--- src/rtl/bus_req_arbiter.sv ---
// Round-robin arbiter feeding a shared fall-through request FIFO toward the snoop bus.
// Optional per-requester saturating grant counters: define BUS_ARB_GRANT_CNT_EN.
module bus_req_arbiter #(
    parameter int NREQ       = 4,
    parameter int DW         = 4,
    parameter int DEPTH_LOG2 = 2
) (
    input  logic                    clk,
    input  logic                    rst_n,
    input  logic [NREQ-1:0]         req_valid,
    input  logic [NREQ*DW-1:0]      req_data,
    output logic [NREQ-1:0]         req_ready,
    output logic                    out_valid,
    output logic [DW-1:0]           out_data,
    output logic [$clog2(NREQ)-1:0] out_id,
    input  logic                    out_ready,
    output logic [DEPTH_LOG2:0]     q_count,
    output logic                    q_full,
    output logic                    q_empty
`ifdef BUS_ARB_GRANT_CNT_EN
    ,
    input  logic                    cnt_clr,
    output logic [NREQ*8-1:0]       grant_cnt
`endif
);

    localparam int IDW   = $clog2(NREQ);
    localparam int DEPTH = 1 << DEPTH_LOG2;

    typedef logic [IDW-1:0]        id_t;
    typedef logic [DEPTH_LOG2-1:0] ptr_t;
    typedef logic [DEPTH_LOG2:0]   cnt_t;

    // ------------------------------------------------------------------
    // State
    // ------------------------------------------------------------------
    ptr_t            wr_ptr_q, wr_ptr_d;
    ptr_t            rd_ptr_q, rd_ptr_d;
    cnt_t            count_q,  count_d;
    id_t             rr_last_q, rr_last_d;

    logic [DW-1:0]   mem_data_q [DEPTH];
    id_t             mem_id_q   [DEPTH];

    // ------------------------------------------------------------------
    // Arbitration
    // ------------------------------------------------------------------
    logic            grant_any;
    id_t             grant_idx;
    logic [DW-1:0]   push_data;
    logic            push;
    logic            pop;

    assign q_full  = (count_q == cnt_t'(DEPTH));
    assign q_empty = (count_q == '0);

    // NOTE: every variable assigned in always_comb gets a default first,
    // otherwise a path that skips the assignment infers a latch.
    always_comb begin
        grant_any = 1'b0;
        grant_idx = '0;
        req_ready = '0;
        // Search upward from the requester after the last winner; the
        // reset gate keeps a held request from looking accepted in reset.
        if (!q_full && rst_n) begin
            for (int k = 1; k <= NREQ; k++) begin
                if (!grant_any && req_valid[(int'(rr_last_q) + k) % NREQ]) begin
                    grant_any = 1'b1;
                    grant_idx = id_t'((int'(rr_last_q) + k) % NREQ);
                end
            end
        end
        if (grant_any) begin
            req_ready[grant_idx] = 1'b1;
        end
    end

    assign push_data = req_data[int'(grant_idx)*DW +: DW];
    assign push      = grant_any;
    assign pop       = out_valid && out_ready;

    // ------------------------------------------------------------------
    // Queue bookkeeping
    // ------------------------------------------------------------------
    always_comb begin
        wr_ptr_d  = wr_ptr_q;
        rd_ptr_d  = rd_ptr_q;
        count_d   = count_q;
        rr_last_d = rr_last_q;

        if (push) begin
            wr_ptr_d  = wr_ptr_q + ptr_t'(1);
            rr_last_d = grant_idx;
        end
        if (pop) begin
            rd_ptr_d = rd_ptr_q + ptr_t'(1);
        end

        unique case ({push, pop})
            2'b10:   count_d = count_q + cnt_t'(1);
            2'b01:   count_d = count_q - cnt_t'(1);
            default: count_d = count_q;
        endcase
    end

    // NOTE: sequential state uses non-blocking assignments so every flop
    // samples pre-edge values regardless of statement order.
    always_ff @(posedge clk or negedge rst_n) begin
        if (!rst_n) begin
            wr_ptr_q  <= '0;
            rd_ptr_q  <= '0;
            count_q   <= '0;
            rr_last_q <= id_t'(NREQ - 1);
        end else begin
            wr_ptr_q  <= wr_ptr_d;
            rd_ptr_q  <= rd_ptr_d;
            count_q   <= count_d;
            rr_last_q <= rr_last_d;
        end
    end

    // NOTE: storage is left unreset; occupancy is tracked by count_q, so
    // stale contents are never observed and the array maps to plain RAM.
    always_ff @(posedge clk) begin
        if (push) begin
            mem_data_q[wr_ptr_q] <= push_data;
            mem_id_q[wr_ptr_q]   <= grant_idx;
        end
    end

    assign out_valid = !q_empty;
    assign out_data  = mem_data_q[rd_ptr_q];
    assign out_id    = mem_id_q[rd_ptr_q];
    assign q_count   = count_q;

`ifdef BUS_ARB_GRANT_CNT_EN
    // ------------------------------------------------------------------
    // Per-requester saturating grant counters
    // ------------------------------------------------------------------
    logic [7:0] gcnt_q [NREQ];

    always_ff @(posedge clk or negedge rst_n) begin
        if (!rst_n) begin
            for (int i = 0; i < NREQ; i++) begin
                gcnt_q[i] <= '0;
            end
        end else if (cnt_clr) begin
            // Clear wins over a same-cycle accept.
            for (int i = 0; i < NREQ; i++) begin
                gcnt_q[i] <= '0;
            end
        end else if (push && gcnt_q[grant_idx] != 8'hFF) begin
            gcnt_q[grant_idx] <= gcnt_q[grant_idx] + 8'd1;
        end
    end

    always_comb begin
        grant_cnt = '0;
        for (int i = 0; i < NREQ; i++) begin
            grant_cnt[i*8 +: 8] = gcnt_q[i];
        end
    end
`endif

    // ------------------------------------------------------------------
    // Structural invariants
    // ------------------------------------------------------------------
    a_grant_onehot: assert property (@(posedge clk) disable iff (!rst_n)
        $onehot0(req_ready));
    a_count_bound: assert property (@(posedge clk) disable iff (!rst_n)
        count_q <= cnt_t'(DEPTH));
    a_no_push_full: assert property (@(posedge clk) disable iff (!rst_n)
        q_full |-> !push);

endmodule

--- config.mk ---
export PLATFORM = asap7
export DESIGN_NAME = bus_req_arbiter
export DESIGN_NICKNAME = d
export VERILOG_FILES = /design/src/rtl/bus_req_arbiter.sv
export SDC_FILE = /design/constraint.sdc
export NUM_CORES = 1
export LEC_CHECK = 0
export BUFFER_PORTS_ARGS = -buffer_cell BUFx2_ASAP7_75t_R
export CAP_MARGIN = 20
export CORE_MARGIN = 1
export CORE_UTILIZATION = 40
export CORNER = TC
export CTS_BUF_LIST = BUFx4_ASAP7_75t_R
export DETAILED_ROUTE_END_ITERATION = 16
export GPL_TIMING_DRIVEN = 1
export PLACE_DENSITY_LB_ADDON = 0.05
export REMOVE_ABC_BUFFERS = 1
export SLEW_MARGIN = 20
export SYNTH_ARGS = -nofsm -noshare
export SYNTH_HDL_FRONTEND = slang
export SYNTH_SLANG_ARGS = --single-unit
export TNS_END_PERCENT = 100
--- constraint.sdc ---
# times in ps, capacitances in fF
create_clock -name clk -period 425 [get_ports clk]
set_clock_uncertainty 10 [all_clocks]
set_input_delay 42.5 -clock clk [delete_from_list [all_inputs] [get_ports clk]]
set_output_delay 42.5 -clock clk [all_outputs]
set_load 0.5 [all_outputs]
==> summary.md, run 1 <==
| Metric | Value |
|---|---|
| Die Span Y | between 10 and 15 µm |
| Detail Route Antenna Nets | 0 |
| Arr. time, crit path | between 300 and 400 ps |
| GP Congestion | approximately 0.55 |
| Setup CP Type | register to primary output |
| Power per Cell Area | 15280 mW/mm² |
| CP Launch Point | rr_last_q[0] |
| Number of global-route vias before repair | about 2500 |
| Hold slack | ~9.9 ps |
| N_diodes | 0 |
| Overflow after GRT | 0 |
| GRT Overall Usage | 0.07924 |
| CTS tree | done |
| Synth Cell Area | 33.90 µm² |
| Crit path largest cell delay | 93 ps |
| Skew-Pair Late Insertion Delay | between 50 and 60 ps |
| Tot Pwr | between 500 and 600 µW |
| H-tree Lvls | 2 |
| CTS Buf Count | 5 |
| Largest net degree at the start of global routing | 26 |
| Switching Fraction | 0.3884 |
| Drt via density | slightly below 7 |
| Port bufs | 38 |
| Post-CTS Setup Inserts | 0 |
| Crit path cell chain | NAND2x1 > OR2x2 > AOI211x1 > AND2x2 > BUFx2 |
| Fraction of layout cells with a size suffix above 1 | 0.3565 |
| Final nets | about 350 |
| Logic pwr share | 0.541 |
| Register share of total power | 0.365 |
| Leakage Power | 30.79 nW |
| Critical Path Fanout Max | 10 |
| Clock root buffer | BUFx4 |
| # setup viols final | 0 |
| Post-synthesis sequential area ratio | 0.3071 |
| Die ar. | approximately 130 µm² |
| Reg clk slew, reported paths | approximately 22 ps |
| Tmin final | roughly 400 ps |
| Fillers | around 460 |
| Layout Cells excl Fill | approximately 400 |
| FF+latch count, synth | 33 |
| CP Buf/Inv Count | 1 |
| Fin worst setup slack | just over 30 ps |
| Worst path depth | 5 |
| Fin. Hold Viols | 0 |
| Num rows | 33 |
| Area grow syn2layout | 14.84% |
| Post-synth cell types | 30 |
| Via Count | between 2000 and 3000 |
| Slowest CP cell | DFFASRHQNx1 |
| DR WL/cell | around 2 µm |
| Die X | 11.21 µm |
| DRT Pass-1 Iters | 4 |
| Peak supply drop | roughly 3100 µV |
| Dominant synthesized flop cell | DFFHQNx1 |
| RSZ-0062 raised after global routing | no |
| Fin Setup TNS | 0 ps |
| Mapped Cells | approximately 290 |
| NetSw | 231.0 µW |
| DR iter-0 viols | 82 |
| CTS Sinks | 33 |
| Worst Tran Pin Value | approximately 140 ps |
| CP required | 373 ps |
| Worst setup SP type | register |
| P_int | 363.7 µW |
| Synth Warn # | 1 |
| FMAX | roughly 2500 MHz |
| Slew margin rel. | 0.5733 |
| First-pass GRT wire length | 1245 µm |
| Boundary Pins | 39 |
| Max-slew violations | 0 |
| RR Startpoint | q_count[1] |
| Initial core utilization | 0.4169 |
| Worst Reg2Reg Path Length in Cells | 6 |
| Remaining DRCs | 0 |
| Dpl ws | between 70 and 80 ps |
| Mean post-synth cell area | ~0.12 µm² |
| Tcrit/Tclk final | 0.9269 |
| Clock Path Buffers | 2 |
| Status | finished clean |
| Clock power frac | 0.095 |
| Maxcap violations | 0 |
| Routed WL | 796 µm |
| Ys async rst share | 0.2727 |
| Crit path max-delay family | simple AND/OR/NAND/NOR gates |
| Worst hold path type | primary input to async pin |
| R2r setup slk | roughly 67 ps |
| Critical Path Sink Type | primary output |
| Dpl cells | a little under 400 |
| DP HPWL | slightly below 600 µm |
| Core footprint | slightly above 80 µm² |
-- stage by stage --
stage | utilization | area [µm²]
after CTS | 0.4788 | 38.93
final | 0.4788 | 38.93
after global placement | 0.4685 | 38.10
after detailed placement | 0.4685 | 38.10
after global routing | 0.4788 | 38.93
after floorplan | - | 33.05
-- worst paths after layout --
| check | end |
|---|---|
| worst max-delay path | req_ready[2] |
| worst min-delay path | q_count[1] |
| worst max register to register | mem_data_q[2][3] |
| worst min register to register | mem_id_q[1][1] |
| max in group asynchronous | rr_last_q[1] |
| min in group clk | q_count[2] |
-- sequential cells by signal (all words and copies together), names as in the netlist --
register / cells
rd_ptr_q: 2
q_count: 3
mem_id_q: 8
mem_data_q: 16
rr_last_q: 2
wr_ptr_q: 2
-- worst min-delay path, cell delays in order --
cell and delay [ps]:
BUFx2 13, BUFx2 21, BUFx2 33
-- layer usage --
layer | vias up | global-route usage | wire, µm
M7 | - | 0 | 0
M6 | 0 | 0 | 0
M5 | 0 | 0.01854 | 16
M4 | 22 | 0.02565 | 71
M3 | 160 | 0.1559 | 380
M2 | 1467 | 0.1851 | 327
M1 | 1098 | - | -
-- cells in the mapped netlist, types with 3 or more instances --
cell type	count	area, µm²
OR4x1	17	1.735
OA21x2	17	1.735
NAND2x1	9	0.7873
DFFHQNx1	24	6.998
OR3x1	8	0.6998
AND2x2	21	1.837
XNOR2x2	5	0.8019
AND3x1	41	3.587
BUFx2	10	0.7290
DFFASRHQNx1	9	3.412
AO221x1	6	0.8748
AND5x1	4	0.4666
AO21x1	25	2.187
NOR2x1	24	2.100
INVx1	27	1.181
NOR2x2	3	0.4374
OA211x2	15	1.750
AOI21x1	3	0.3499
-- logic make-up (layout without fill, tap and decap cells) --
logic type	count (synthesis)	in the layout	share of synthesized area
DFF	33	33	0.3071
and+or+nand+nor	130	130	0.3518
other	1	9	0.001290
xor gates and xnor gates	6	6	0.02839
buffers and inverters	42	80	0.07226
AOI/OAI and AO/OA	73	73	0.2391
-- timing repair --
action	4_1_cts	5_1_grt
resized for setup	0	0
hold buffers	2	0
endpoints found under the hold margin	9	0
-- area by class of cell --
class,count,area (µm²),share of cell area
multi-input cells,209,21.00,0.5393
flip-flops and latches,33,10.41,0.2674
repair buffers,44,3.266,0.08390
well taps,66,1.925,0.04944
inverters,28,1.254,0.03221
clock buffers,5,0.5103,0.01311
tie cells,9,0.3937,0.01011
clock inverters,3,0.1750,0.004494
-- layout by cell type (no fill, tap or decap), types with 8 or more instances in the layout --
master and count:
AND3x1 41, BUFx2 40, INVx1 28, AO21x1 25, NOR2x1 24, DFFHQNx1 24
AND2x2 21, OA21x2 17, OR4x1 17, OA211x2 15, NAND2x1 9, DFFASRHQNx1 9
TIEHIx1 9, OR3x1 8
-- power groups by stage --
stage / sequential, mW / clock [mW] / combinational [mW]
after floorplan: 0.225 / 0 / 0.244
after detailed placement: 0.222 / 0 / 0.322
final: 0.217 / 0.0562 / 0.321
after global placement: 0.222 / 0 / 0.321
after CTS: 0.218 / 0.0570 / 0.324
after global routing: 0.221 / 0.0598 / 0.340
Power figures use the tool's default switching activity.
==> run 2: changes to the inputs <==
==> constraint.sdc (replaced) <==
# times in ps, capacitances in fF
create_clock -name clk -period 370 [get_ports clk]
set_clock_uncertainty 10 [all_clocks]
set_input_delay 37 -clock clk [delete_from_list [all_inputs] [get_ports clk]]
set_output_delay 37 -clock clk [all_outputs]
set_load 0.5 [all_outputs]
==> run 2 against run 1 <==
Utilization grew 0.84 points. Sequential share of layout area shrank 0.46 points. Cell count grew 1.8%. Non-clock buffer count grew 7. Via count grew 0.33%. Die area is the same. Cell area grew 1.8%. Register-to-register slack lost 33 ps.
==> summary.md, run 2 (same netlist as run 1, synthesis figures left out) <==
| Metric | Value |
|---|---|
| Area grow syn2layout | 16.86% |
| Most common cell after layout, fill and taps aside | AND3x1 |
| Critical Path Sink Type | primary output |
| GP Congestion | 0.5461 (-0.89%) |
| Overflow after GRT | 0 (unchanged) |
| H-tree Lvls | 2 (unchanged) |
| Dpl cells | 394 (+1.8%) |
| Max-slew violations | 0 (unchanged) |
| Tmin final | roughly 360 ps |
| P_int | 426.9 µW (+17%) |
| Largest net degree at the start of global routing | 26 (unchanged) |
| Detail Route Antenna Nets | 0 (unchanged) |
| Worst Tran Pin Value | 82.07 ps (-54.48 ps) |
| Setup CP Type | register to primary output |
| Fillers | 483 (+4.5%) |
| Tcrit/Tclk final | 0.9704 |
| Power per Cell Area | 17580 mW/mm² (+15%) |
| Num rows | 33 (unchanged) |
| DP HPWL | 595.3 µm (+0.61%) |
| CTS Buf Count | 5 (unchanged) |
| Via Count | 2756 (+0.33%) |
| Maxcap violations | 0 (unchanged) |
| Critical Path Fanout Max | 6 (-4) |
| Routed WL | 801 µm (+0.63%) |
| Leakage Power | 31.85 nW (+3.5%) |
| GR peak layer | M2 |
| Skew-Pair Late Insertion Delay | 56 ps (about the same) |
| Layout Cells excl Fill | 404 (+1.8%) |
| Final nets | 360 (+2.0%) |
| Boundary Pins | 39 (unchanged) |
| Fin Setup TNS | 0 ps (unchanged) |
| Clock power frac | 0.098 (+0.003) |
| DR iter-0 viols | 73 (-11%) |
| CTS Sinks | 33 (unchanged) |
| NetSw | 269.4 µW (+17%) |
| N_diodes | 0 (unchanged) |
| Clock Path Buffers | 2 (unchanged) |
| Worst setup SP type | register |
| Initial core utilization | 0.4169 (unchanged) |
| Fin. Hold Viols | 0 (unchanged) |
| Register share of total power | 0.352 (-0.013) |
| Die X | 11.21 µm (unchanged) |
| Core footprint | 81.31 µm² (unchanged) |
| Commonest cells after routing, fill and taps aside | 41 x AND3x1, 40 x BUFx2, 26 x INVx1, 25 x AO21x1 |
| DR WL/cell | 1.983 µm (-1.1%) |
| RSZ-0062 raised after global routing | no |
| Largest Register | mem_data_q |
| # setup viols final | 0 (unchanged) |
| Port bufs | 38 (unchanged) |
| Logic pwr share | 0.550 (+0.009) |
| Peak supply drop | 3725 µV (+20%) |
| Clock root buffer | BUFx4 |
| First-pass GRT wire length | 1255 µm (+0.80%) |
| Routing usage on M4 | 0.02273 (-0.002922) |
| Worst hold path type | primary input to register |
| Arr. time, crit path | 312 ps (-29 ps) |
| CP required | 323 ps (-49 ps) |
| Number of global-route vias before repair | 2528 (-0.67%) |
| Final core occ | 0.4872 (+0.008427) |
| CTS tree | done |
| Reg clk slew, reported paths | 23 ps (about the same) |
| GRT M3 Usage | 0.1536 (-0.002244) |
| Die Span Y | 11.21 µm (unchanged) |
| Switching Fraction | 0.3869 (-0.001535) |
| FMAX | roughly 2800 MHz |
| Slew margin rel. | 0.7435 (+0.1703) |
| Drt via density | 6.822 (-1.4%) |
| GRT Overall Usage | 0.07929 (about the same) |
| GR Layer Usage M2 | 0.1933 (+0.008198) |
| DRT Pass-1 Iters | 2 (-2) |
| Max reg flops | 16 (unchanged) |
| Status | finished clean |
| Fraction of layout cells with a size suffix above 1 | 0.3787 (+0.02220) |
| Remaining DRCs | 0 (unchanged) |
| Die ar. | 125.6 µm² (unchanged) |
==> run 2: timing repair <==
item                                    CTS  global route
endpoints found under the setup margin    1             1
hold buffers                              2             0
gates resized for setup                   1             1
setup buffers                             0             0
endpoints found under the hold margin     9             0
==> run 2: worst max-delay path: stages, from the launching register on <==
cell	delay, ps
DFFASRHQNx1	77
INVx2	26
AO21x1	26
AO21x1	34
AO221x2	46
AND3x1	28
BUFx2	18
==> run 2: worst paths after layout <==
| path | slack [ps] | end | cells after the start | from |
|---|---|---|---|---|
| worst max-delay path | 11 | req_ready[0] | 6 | rr_last_q[1] |
| worst min-delay path | 4 | q_count[2] | 3 | out_ready |
| worst max register to register | 34 | mem_data_q[3][0] | 6 | q_count[1] |
| worst min register to register | 45 | mem_id_q[1][1] | 1 | mem_id_q[1][1] |
| max in group asynchronous | 303 | rr_last_q[0] | 4 | rst_n |
| min in group asynchronous | 11 | q_count[0] | 4 | rst_n |
==> run 2: area by class of cell <==
| class | count | area [µm²] | area share |
|---|---|---|---|
| clock buffer | 5 | 0.5103 | 0.01288 |
| clock inverter | 3 | 0.2187 | 0.005521 |
| inverter | 28 | 1.268 | 0.03202 |
| multi-input combinational | 209 | 21.01 | 0.5304 |
| sequential | 33 | 10.41 | 0.2628 |
| tap | 66 | 1.925 | 0.04858 |
| tie | 9 | 0.3937 | 0.009937 |
| timing repair buffer | 51 | 3.878 | 0.09790 |
==> run 2: through the flow <==
| step | hold WS, ps | worst slack (ps) | cell area [µm²] | power [mW] |
|---|---|---|---|---|
| floorplan | 0.3324 | 28.47 | 33.05 | 0.5383 |
| global placement | 45.07 | 36.66 | 38.71 | 0.6336 |
| detailed placement | 45.28 | 34.55 | 38.71 | 0.6347 |
| CTS | 3.638 | 8.047 | 39.60 | 0.7013 |
| global route | 5.210 | 3.432 | 39.61 | 0.7271 |
| finish | 3.816 | 10.96 | 39.61 | 0.6964 |
==> run 2: power groups by stage <==
stage | sequential [mW] | combinational, mW | clock [mW]
3_3_place_gp | 0.249 | 0.384 | 0
5_1_grt | 0.249 | 0.406 | 0.0725
3_5_place_dp | 0.249 | 0.385 | 0
4_1_cts | 0.245 | 0.387 | 0.0693
6_report | 0.245 | 0.383 | 0.0683
2_1_floorplan | 0.258 | 0.280 | 0
==> run 2: metal layers <==
metal  wire length, µm  up-vias
M5                  14        0
M3                 376      132
M6                   0        0
M4                  61       17
M1                   -     1112
M7                   0        -
M2                 348     1495
